$ cat src/rtl/mips16_boot_loader_pkg.sv
// Shared types and defaults for the mips16 boot loader: FSM state encoding and word geometry.
package mips16_boot_loader_pkg;

    localparam int unsigned INSTR_W    = 32;
    localparam int unsigned DEF_ADDR_W = 8;
    localparam int unsigned DEF_DEPTH  = 256;

    typedef enum logic [2:0] {
        StCntHi,
        StCntLo,
        StData,
        StWrite,
        StCheck,
        StDone,
        StError
    } state_e;

endpackage

$ cat src/rtl/mips16_boot_loader_if.sv
// Byte-stream handshake plus instruction-memory write port between an image source and the loader.
interface mips16_boot_loader_if #(
    parameter int unsigned ADDR_W = 8
) ();
    import mips16_boot_loader_pkg::*;

    logic [7:0]         byte_in;
    logic               byte_valid;
    logic               byte_ready;
    logic               instr_wr_en;
    logic [ADDR_W-1:0]  instr_wr_addr;
    logic [INSTR_W-1:0] instr_wr_data;

    // Image source / observer side.
    modport master (
        output byte_in,
        output byte_valid,
        input  byte_ready,
        input  instr_wr_en,
        input  instr_wr_addr,
        input  instr_wr_data
    );

    // Loader side.
    modport slave (
        input  byte_in,
        input  byte_valid,
        output byte_ready,
        output instr_wr_en,
        output instr_wr_addr,
        output instr_wr_data
    );

endinterface

$ cat src/rtl/mips16_boot_loader.sv
// Streams a counted, XOR-checksummed image into instruction memory and holds the CPU in reset
// until the whole image has been written and its checksum matches.
module mips16_boot_loader
    import mips16_boot_loader_pkg::*;
#(
    parameter int unsigned ADDR_W = DEF_ADDR_W,
    parameter int unsigned DEPTH  = DEF_DEPTH
) (
    input  logic                 clock,
    input  logic                 reset,
    mips16_boot_loader_if.slave  bus,
    output logic                 cpu_hold,
    output logic                 done,
    output logic                 error
);

    localparam logic [15:0] DEPTH16 = 16'(DEPTH);

    state_e              state_q;
    logic [INSTR_W-9:0]  word_q;      // three most recent bytes of the word in flight
    logic [1:0]          byte_cnt_q;
    logic [ADDR_W:0]     word_idx_q;  // one spare bit so N==DEPTH compares without wrapping
    logic [7:0]          acc_q;
    logic [7:0]          cnt_hi_q;
    logic [15:0]         count_q;

    logic                xfer;
    logic [15:0]         n_rx;
    logic [ADDR_W:0]     idx_next;

    assign xfer     = bus.byte_valid & bus.byte_ready;
    assign n_rx     = {cnt_hi_q, bus.byte_in};
    assign idx_next = word_idx_q + 1'b1;

    always_ff @(posedge clock) begin
        if (reset) begin
            state_q           <= StCntHi;
            word_q            <= '0;
            byte_cnt_q        <= '0;
            word_idx_q        <= '0;
            acc_q             <= '0;
            cnt_hi_q          <= '0;
            count_q           <= '0;
            bus.byte_ready    <= 1'b1;
            bus.instr_wr_en   <= 1'b0;
            bus.instr_wr_addr <= '0;
            bus.instr_wr_data <= '0;
            cpu_hold          <= 1'b1;
            done              <= 1'b0;
            error             <= 1'b0;
        end else begin
            bus.instr_wr_en <= 1'b0;
            unique case (state_q)
                StCntHi: begin
                    if (xfer) begin
                        cnt_hi_q <= bus.byte_in;
                        state_q  <= StCntLo;
                    end
                end
                StCntLo: begin
                    if (xfer) begin
                        count_q <= n_rx;
                        if (n_rx > DEPTH16) begin
                            state_q        <= StError;
                            error          <= 1'b1;
                            bus.byte_ready <= 1'b0;
                        end else if (n_rx == 16'd0) begin
                            state_q <= StCheck;
                        end else begin
                            state_q <= StData;
                        end
                    end
                end
                StData: begin
                    if (xfer) begin
                        word_q     <= {word_q[INSTR_W-17:0], bus.byte_in};
                        acc_q      <= acc_q ^ bus.byte_in;
                        byte_cnt_q <= byte_cnt_q + 2'd1;
                        if (byte_cnt_q == 2'd3) begin
                            state_q           <= StWrite;
                            bus.byte_ready    <= 1'b0;
                            bus.instr_wr_en   <= 1'b1;
                            bus.instr_wr_addr <= word_idx_q[ADDR_W-1:0];
                            bus.instr_wr_data <= {word_q, bus.byte_in};
                        end
                    end
                end
                StWrite: begin
                    word_idx_q     <= idx_next;
                    bus.byte_ready <= 1'b1;
                    state_q        <= (16'(idx_next) == count_q) ? StCheck : StData;
                end
                StCheck: begin
                    if (xfer) begin
                        bus.byte_ready <= 1'b0;
                        if (bus.byte_in == acc_q) begin
                            state_q  <= StDone;
                            done     <= 1'b1;
                            cpu_hold <= 1'b0;
                        end else begin
                            state_q <= StError;
                            error   <= 1'b1;
                        end
                    end
                end
                StDone, StError: ;
                default: begin
                    // Unreachable encoding: park safely with the CPU held.
                    state_q        <= StError;
                    error          <= 1'b1;
                    cpu_hold       <= 1'b1;
                    bus.byte_ready <= 1'b0;
                end
            endcase
        end
    end

endmodule

$ cat src/flat_wrapper.sv
// flat-port wrapper written by rule: the top's interface ports become plain ports
module mips16_boot_loader_flat import mips16_boot_loader_pkg::*;
#(
    parameter int unsigned ADDR_W = DEF_ADDR_W,
    parameter int unsigned DEPTH  = DEF_DEPTH
)
  (clock, reset, cpu_hold, done, error, bus_byte_in, bus_byte_valid, bus_byte_ready, bus_instr_wr_en, bus_instr_wr_addr, bus_instr_wr_data);
  mips16_boot_loader_if #(.ADDR_W(ADDR_W)) bus_i ();
  input  logic clock;
  input  logic reset;
  output logic cpu_hold;
  output logic done;
  output logic error;
  input wire logic [$bits(bus_i.byte_in)-1:0] bus_byte_in;
  input wire logic [$bits(bus_i.byte_valid)-1:0] bus_byte_valid;
  output wire logic [$bits(bus_i.byte_ready)-1:0] bus_byte_ready;
  output wire logic [$bits(bus_i.instr_wr_en)-1:0] bus_instr_wr_en;
  output wire logic [$bits(bus_i.instr_wr_addr)-1:0] bus_instr_wr_addr;
  output wire logic [$bits(bus_i.instr_wr_data)-1:0] bus_instr_wr_data;
  assign bus_i.byte_in = bus_byte_in;
  assign bus_i.byte_valid = bus_byte_valid;
  assign bus_byte_ready = bus_i.byte_ready;
  assign bus_instr_wr_en = bus_i.instr_wr_en;
  assign bus_instr_wr_addr = bus_i.instr_wr_addr;
  assign bus_instr_wr_data = bus_i.instr_wr_data;
  mips16_boot_loader #(.ADDR_W(ADDR_W), .DEPTH(DEPTH)) u_core (.clock(clock), .reset(reset), .bus(bus_i), .cpu_hold(cpu_hold), .done(done), .error(error));
endmodule
$ cat config.mk
export PLATFORM = ihp-sg13g2
export DESIGN_NAME = mips16_boot_loader_flat
export DESIGN_NICKNAME = d
export VERILOG_FILES = /design/src/rtl/mips16_boot_loader_pkg.sv /design/src/rtl/mips16_boot_loader_if.sv /design/src/rtl/mips16_boot_loader.sv /design/src/flat_wrapper.sv
export SDC_FILE = /design/constraint.sdc
export NUM_CORES = 1
export LEC_CHECK = 0
export BUFFER_PORTS_ARGS = -buffer_cell sg13g2_buf_2
export CAP_MARGIN = 20
export CORE_ASPECT_RATIO = 0.8
export CORE_UTILIZATION = 40
export DETAILED_ROUTE_END_ITERATION = 10
export HOLD_SLACK_MARGIN = 0.08
export REMOVE_ABC_BUFFERS = 1
export SLEW_MARGIN = 25
export SYNTH_ARGS = -nofsm -noshare
export SYNTH_HDL_FRONTEND = slang
export SYNTH_SLANG_ARGS = --single-unit
export TNS_END_PERCENT = 30
$ cat constraint.sdc
create_clock -name clock -period 1.51 [get_ports clock]
set_input_delay 0.2265 -clock clock [delete_from_list [all_inputs] [get_ports clock]]
set_output_delay 0.2265 -clock clock [all_outputs]
set_load 0.03 [all_outputs]
==> results of run 1 <==
-- layout make-up --
cell class / count / area, sq um
Sequential cell: 115 / 5630
Fill cell: 1325 / 11000
Inverter: 49 / 269
Clock inverter: 13 / 70.8
Timing Repair Buffer: 111 / 951
Tie cell: 115 / 835
Clock buffer: 49 / 1500
Multi-Input combinational cell: 338 / 3220
-- cell families after synthesis --
family                    count (synthesis)  synth area share
and+or+nand+nor                         181             0.157
AOI/OAI and AO/OA                       121             0.124
DFF                                     115             0.586
buffers and inverters                    94            0.0776
xor gates and xnor gates                 35            0.0529
muxes                                     1           0.00189
other                                     1          0.000756
-- routing by layer --
metal	up-vias	GRT usage	share of wire
Metal1	2265	-	-
Metal2	1879	0.155	0.50
Metal3	81	0.119	0.48
Metal4	0	0.000359	0.024
Metal5	-	0	0
-- power groups by stage --
| stage | Combinational (W) | Clock, W | Sequential (W) |
|---|---|---|---|
| finish | 0.000641 | 0.00439 | 0.00440 |
| detailed placement | 0.000626 | 0 | 0.00443 |
| global route | 0.000722 | 0.00462 | 0.00442 |
| global placement | 0.000613 | 0 | 0.00443 |
| CTS | 0.000632 | 0.00442 | 0.00440 |
| floorplan | 0.000370 | 0 | 0.00444 |
-- synthesized netlist by cell type (all sizes together) (5+ instances only) --
cell type / n
dfrbpq: 115
nand2: 103
a21oi: 60
inv: 49
buf: 45
a22oi: 41
nor2: 29
xor2: 27
o21ai: 16
nor4: 13
xnor2: 8
nand3: 7
nand3b: 5
-- metrics by stage --
step | cells | hold WS (ns) | power (W) | utilization
5_1_grt | 790 | 0.114 | 0.00975 | 0.531
3_3_place_gp | 725 | 0.287 | 0.00504 | 0.463
2_1_floorplan | 617 | 0.271 | 0.00481 | -
6_report | 790 | 0.120 | 0.00944 | 0.531
4_1_cts | 788 | 0.103 | 0.00946 | 0.530
3_5_place_dp | 725 | 0.294 | 0.00506 | 0.463
-- flip-flops by register name (all words and copies together) (netlist names) --
signal                    cells
u_core.byte_cnt_q             2
u_core.cpu_hold               1
u_core.bus.instr_wr_data     32
u_core.cnt_hi_q               8
u_core.bus.byte_ready         1
u_core.bus.instr_wr_addr      8
u_core.state_q                3
u_core.acc_q                  8
u_core.done                   1
u_core.word_idx_q             9
u_core.error                  1
u_core.bus.instr_wr_en        1
u_core.count_q               16
u_core.word_q                24
-- critical path, delay by kind of cell, from the launching register on --
kind,cells,cell delay [ns]
AO/OA/AOI/OAI,2,0.22
flip-flops,1,0.22
AND/OR/NAND/NOR,4,0.70
buffers and inverters,1,0.12
-- final timing paths --
path,startpoint,end,slack (ns),cells after the start
worst max register to register,u_core.word_idx_q[3],u_core.state_q[2],0.13,7
worst min register to register,u_core.word_q[23],u_core.word_q[23],0.30,2
worst max-delay path,u_core.word_idx_q[3],u_core.state_q[2],0.13,7
worst min-delay path,bus_byte_in[0],u_core.bus.instr_wr_data[0],0.12,3
-- layout by cell type (no fill, tap or decap), drive strengths merged, types with 4 or more instances in the layout --
cell	netlist	layout
nand3b	5	5
nand2	103	103
dfrbpq	115	115
buf	45	159
tiehi	1	115
a22oi	41	41
nand4	4	4
xnor2	8	8
o21ai	16	16
nor2	29	29
xor2	27	27
and2	4	4
nor2b	4	4
nand3	7	7
a21oi	60	60
nor4	13	13
inv	49	62
-- repair_timing --
item	4_1_cts	5_1_grt
setup buffers	0	2
hold buffers	1	0
endpoints found under the setup margin	0	2
hold endpoints to repair	1	0
gates resized for setup	0	1
==> impl_metrics.ini, run 1 <==
[place]
gp_congestion = 0.479
port_buffers = 55
dp_hpwl_mm = 13.0
place_ws_ns = 0.0696
placed_area_sq_mm = 0.0109

[timing]
period_share = 0.915
fmax_mhz = 724
finalSetupTns_ns = 0
drv_fanout = 1
slew_violations = 0
finalHoldViolations = 0
rsz0062_at_grt = no
slew_headroom = 0.865
skew_ns = 0.00969
finalCriticalPeriod_ns = 1.38
setup_violations = 0
tightest_slew_ns = 0.338
setup_ws_ns = 0.129

[power_and_ir_drop]
p_leak_nw = 761
swShare = 0.184
cellInternalPower_w = 0.00770
power_density_mw_per_mm2 = 756
clockPowerShare = 0.466
seqPwrFrac = 0.467
p_switching_w = 0.00173
ir_drop_mv = 8.67
p_comb_frac = 0.068

[die]
coreArea_sq_mm = 0.0235
start_util = 0.409
rows = 36
die-area_sq_mm = 0.0362
die_h_um = 174
die_w_um = 208
tapCellCount = 0
ioPinCount = 56

[grt]
overflow = 0
grt_max_degree = 17
gr-usage-all-layers = 0.0681
antenna_found_initial = 0
grt_pass1_vias = 4547
grt_pass1_wl_mm = 28.7

[synthesis]
synth.avg_cell_area_sq_um = 17.5
synth_area_leaders = dfrbpq_1, nand2_1, a21oi_1
ys_seq_elements = 115
synth_flop_cell = dfrbpq_1
synthDistinctLibCells = 32
synth_top_area_frac = 0.586
yosysSeqAreaShare = 0.586
netlist_instances = 548
yosys_warnings = 1
yosysTopAreaCell = dfrbpq_1
syn_area_sq_mm = 0.00961

[worst_setup_path]
endpoint_kind = flip-flop
slowest_delay_ns = 0.25
critPathMaxFanout = 5
crit_type = flip-flop to flip-flop
required_ns = 1.75
path_cells = and4_2, nand4_1, buf_2, nor4_2, a221oi_1, nor4_2, a21o_1
path_common_cell = nor4_2
crit_slowest_cell = and4_2
startpoint_type = flip-flop
arrival_ns = 1.62

[clock_network]
clock-sinks = 115
h-tree-depth = 5
clk_latency_ns = 0.37
tritoncts = built
clockBufferDepth = 3
cts_buffers = 49
cts_root_buf = buf_8
clk_pin_slew_ns = 0.02

[routing]
avgViaCountPerCell = 5.35
metal2Wirelength_mm = 8.79
ant_nets = 0
wl_metal3_mm = 8.45
drt-total-wl_mm = 17.7
vias = 4225
dr.pass1.iters = 4
dr_wl_metal4_um = 429
routedWlPerCell_um = 22.4
drtIter0Drc = 204
drc_errors = 0

[worst_hold_path]
hold_path.class = input port to flip-flop

[cells_and_area]
drive_gt1_frac = 0.151
fin_nets = 790
fin_area_sq_mm = 0.0125
diodes = 0
syn_to_final_growth_pct = 30.0

[flow_run]
drv_cap = 0

[run_status]
violations = fanout limit
status = finished, violations left
Power figures use the tool's default switching activity.
==> inputs of run 2 (changes only) <==
==> constraint.sdc (replaced) <==
create_clock -name clock -period 1.51 [get_ports clock]
set_input_delay 0.0755 -clock clock [delete_from_list [all_inputs] [get_ports clock]]
set_output_delay 0.0755 -clock clock [all_outputs]
set_load 0.03 [all_outputs]
==> run 2 against run 1 <==
Net effect:
- the run still ends with fanout limit unresolved
- sequential power about the same
- via count down 2.1%
- clock power about the same
- power down 0.28%
- highest routed layer unchanged
- global-route usage down 0.13 points
- critical path depth down 1
- critical endpoint unchanged
- setup slack worse by 0.028 ns
==> impl_metrics.ini, run 2 (synthesis gave the netlist of run 1 again) <==
[routing]
drc_errors = 0
dr.pass1.iters = 4
drtIter0Drc = 182
avgViaCountPerCell = 5.22
dr_wl_metal4_um = 408
routedWlPerCell_um = 22.2
ant_nets = 0
wl_metal3_mm = 8.03
drt-total-wl_mm = 17.6
vias = 4138
metal2Wirelength_mm = 9.15

[clock_network]
h-tree-depth = 5
cts_buffers = 49
clk_latency_ns = 0.36
clk_pin_slew_ns = 0.02
cts_root_buf = buf_8
clockBufferDepth = 3
clock-sinks = 115
tritoncts = built

[timing]
rsz0062_at_grt = no
finalCriticalPeriod_ns = 1.41
setup_violations = 0
slew_headroom = 0.902
finalHoldViolations = 0
finalSetupTns_ns = 0
period_share = 0.933
drv_fanout = 1
fmax_mhz = 710
setup_ws_ns = 0.101
tightest_slew_ns = 0.245
fin_hold_ws_ns = 0.127
slew_violations = 0
skew_ns = 0.00446

[run_status]
violations = fanout limit
status = finished, violations left

[grt]
overflow = 0
grt_pass1_vias = 4347
grt_pass1_wl_mm = 28.3
grt_max_degree = 17
antenna_found_initial = 0
gr-usage-all-layers = 0.0668

[cells_and_area]
fin_nets = 792
diodes = 0
mostFrequentLayoutCells = dfrbpq_1, tiehi, nand2_1
num-fill-cells = 1312
max_flop_register = u_core.bus.instr_wr_data
regArea_sq_mm = 0.00563
largest_reg_flops = 32
syn_to_final_growth_pct = 30.8
top_regs = u_core.bus.instr_wr_data x32, u_core.word_q x24, u_core.count_q x16
multi_input_area_sq_mm = 0.00324
fin_area_sq_mm = 0.0126
drive_gt1_frac = 0.145

[power_and_ir_drop]
p_leak_nw = 757
p_total_w = 0.00941
ir_drop_mv = 11.7
power_density_mw_per_mm2 = 749

[worst_setup_path]
path_cells = and4_1, nand4_1, nor4_2, a221oi_1, nor4_2, a21o_1
endpoint_kind = flip-flop
slowest_delay_ns = 0.26
required_ns = 1.75
r2r_slack_ns = 0.10
arrival_ns = 1.65
crit_slowest_cell = dfrbpq_1
startpoint_type = flip-flop
path_common_cell = nor4_2
cp_num_buf_inv = 0
critPathMaxFanout = 7
crit_family = simple AND/OR/NAND/NOR gates
crit_type = flip-flop to flip-flop

[die]
start_util = 0.409
ioPinCount = 56
coreArea_sq_mm = 0.0235
die_w_um = 208
die_h_um = 174
die-area_sq_mm = 0.0362
tapCellCount = 0
rows = 36

[worst_hold_path]
hold_path.class = input port to flip-flop

[place]
placed_area_sq_mm = 0.0108
place_ws_ns = 0.0485
port_buffers = 55
dp_hpwl_mm = 12.9
gp_congestion = 0.485

[flow_run]
drv_cap = 0
==> run 2: worst min-delay path: cells and delay by family <==
family,cells,cell delay [ns]
buffers and inverters,1,0.08
and+or+nand+nor,3,0.24
AOI/OAI and AO/OA,1,0.05
==> run 2: path summary, 6_finish.rpt <==
check                        from                  to  cells past startpoint
min reg2reg    u_core.count_q[11]  u_core.count_q[11]                      2
min                bus_byte_valid  u_core.cnt_hi_q[7]                      5
max reg2reg  u_core.word_idx_q[0]   u_core.state_q[2]                      6
max          u_core.word_idx_q[0]   u_core.state_q[2]                      6
==> run 2: area by class of cell <==
class,count,area share
clock buffer,49,0.120
multi-input combinational,338,0.257
timing repair buffer,113,0.0810
tie,115,0.0664
sequential,115,0.448
inverter,49,0.0214
clock inverter,13,0.00563
==> run 2: where the power goes <==
part / switching, W / internal [W] / total, W
clock: 0.00120 / 0.00316 / 0.00436
sequential: 0.0000816 / 0.00432 / 0.00441
combinational: 0.000413 / 0.000230 / 0.000644
total: 0.00170 / 0.00771 / 0.00941
==> run 2: per-stage QoR <==
step | util | std cells
floorplan | - | 617
global placement | 0.459 | 718
detailed placement | 0.459 | 718
CTS | 0.533 | 790
global route | 0.534 | 792
finish | 0.534 | 792
==> run 2: metal layers <==
metal | share of wire | global-route usage | vias up
Metal5 | 0 | 0 | -
Metal4 | 0.023 | 0.000718 | 0
Metal3 | 0.46 | 0.112 | 61
Metal2 | 0.52 | 0.159 | 1802
Metal1 | - | - | 2275
==> run 2: repair_timing <==
| action | 4_1_cts | 5_1_grt |
|---|---|---|
| gates resized for setup | 0 | 2 |
| setup buffers | 0 | 2 |
| endpoints found under the hold margin | 48 | 0 |
| hold buffers | 10 | 0 |
| endpoints found under the setup margin | 0 | 3 |
==> inputs of run 3 (changes only) <==
- clock period: 1.51 -> 1.7 ns (I/O delays scaled with it)
==> run 3 against run 2 <==
Net effect:
- the run still ends with fanout limit unresolved
- wire length fell by 1.8%
- hold slack got worse by 0.014 ns
- critical path depth did not move
- design area fell by 0.43%
- clock skew rose by 0.0033 ns
- via count fell by 0.34%
- sequential power fell by 11%
- final cell count fell by 0.76%
- sequential share of layout area rose by 0.19 points
- die area did not move
- first-iteration DRC count fell by 26%
- critical endpoint unchanged
==> impl_metrics.ini, run 3 (synthesis gave the netlist of run 1 again) <==
[die]
rows = 36
die_h_um = 174
die_w_um = 208
ioPinCount = 56
coreArea_sq_mm = 0.0235
die-area_sq_mm = 0.0362
tapCellCount = 0
start_util = 0.409

[worst_setup_path]
critPathMaxFanout = 7
r2r-end = u_core.state_q[2]
required_ns = 1.94
endpoint_kind = flip-flop
rr_worst_depth = 6
r2r_start = u_core.word_idx_q[0]
cp_num_buf_inv = 0
slowest_delay_ns = 0.25
path_cells = and4_1, nand4_1, xnor2_1, a221oi_1, nor4_2, a21o_1
crit_type = flip-flop to flip-flop
startpoint_type = flip-flop
r2r_slack_ns = 0.21
crit_slowest_cell = dfrbpq_1
crit_family = simple AND/OR/NAND/NOR gates
arrival_ns = 1.73

[grt]
antenna_found_initial = 0
grt_max_degree = 17
grt_pass1_wl_mm = 28.1
grt_pass1_vias = 4446
overflow = 0
gr-usage-all-layers = 0.0667

[routing]
routedWlPerCell_um = 22.0
vias = 4124
drtIter0Drc = 135
ant_nets = 0
drt-total-wl_mm = 17.3
drc_errors = 0
dr.pass1.iters = 4
avgViaCountPerCell = 5.25

[clock_network]
tritoncts = built
clk_latency_ns = 0.37
h-tree-depth = 5
cts_root_buf = buf_8
clockBufferDepth = 3
postCtsSetupBuffers = 0
clk_pin_slew_ns = 0.02
clock-sinks = 115
cts_buffers = 49

[worst_hold_path]
min_to = u_core.state_q[0]
min_path_cells = 5
hp-start = bus_byte_valid
hold_path.class = input port to flip-flop

[place]
dp_hpwl_mm = 12.7
port_buffers = 55
gp_congestion = 0.486
placed_area_sq_mm = 0.0108

[cells_and_area]
fin_nets = 786
fin_area_sq_mm = 0.0125
largest_reg_flops = 32
top_regs = u_core.bus.instr_wr_data x32, u_core.word_q x24, u_core.count_q x16
mostFrequentLayoutCells = dfrbpq_1, tiehi, nand2_1
fin_util = 0.532
drive_gt1_frac = 0.142
max_flop_register = u_core.bus.instr_wr_data
diodes = 0
syn_to_final_growth_pct = 30.2

[timing]
rsz0062_at_grt = no
tightest_slew_ns = 0.294
drv_fanout = 1
slew_violations = 0
slew_headroom = 0.883
finalHoldViolations = 0
period_share = 0.878
finalCriticalPeriod_ns = 1.49
setup_violations = 0
skew_ns = 0.00776
fmax_mhz = 670

[power_and_ir_drop]
p_leak_nw = 761
ir_drop_mv = 7.42
p_total_w = 0.00837
power_density_mw_per_mm2 = 669

[run_status]
violations = fanout limit
status = finished, violations left

[flow_run]
drv_cap = 0
==> run 3: report_power, final <==
| part | internal [W] | switching (W) | total, W |
|---|---|---|---|
| logic | 0.000195 | 0.000366 | 0.000561 |
| registers | 0.00384 | 0.0000739 | 0.00392 |
| clock network | 0.00281 | 0.00109 | 0.00389 |
==> run 3: worst max-delay path by stage <==
stage,startpoint,to,slack [ns],cells after the start
finish,u_core.word_idx_q[0],u_core.state_q[2],0.21,6
global route,u_core.bus.byte_ready,u_core.acc_q[6],0.08,8
CTS,u_core.bus.byte_ready,u_core.acc_q[6],0.15,8
detailed placement,u_core.bus.byte_ready,u_core.acc_q[6],0.16,8
global placement,u_core.bus.byte_ready,u_core.acc_q[6],0.23,8
floorplan,u_core.bus.byte_ready,u_core.bus.instr_wr_addr[0],-1.26,5
==> run 3: area by class of cell <==
cell class | count | area [sq um]
fillers | 1317 | 11000
flip-flops and latches | 115 | 5630
multi-input cells | 338 | 3230
clock buffers | 49 | 1500
repair buffers | 107 | 967
tie cells | 115 | 835
inverters | 49 | 269
clock inverters | 13 | 70.8
==> run 3: metrics by stage <==
stage	worst slack, ns	TNS (ns)	hold WS, ns	instances
after floorplan	-1.26	-59.91	0.138	617
after global placement	0.232	0	0.288	715
after detailed placement	0.156	0	0.292	715
after CTS	0.151	0	0.0892	786
after global routing	0.0829	0	0.142	786
final	0.208	0	0.114	786
==> run 3: per-layer routing <==
layer | vias up | track usage | wire length [um]
Metal4 | 0 | 0 | 277
Metal2 | 1807 | 0.156 | 8880
Metal5 | - | 0 | 0
Metal1 | 2258 | - | -
Metal3 | 59 | 0.114 | 8110
==> run 3: repair_timing <==
item                                   CTS  global route
setup endpoints to repair                0             1
gates resized for setup                  0             1
hold buffers                             9             0
endpoints found under the hold margin   43             0
==> run 3: tightest hold or removal path, cell delays in order <==
cell and delay, ns:
buf_2 0.07, nand2_1 0.10, a21oi_1 0.07, nand3_1 0.05, a21oi_1 0.05
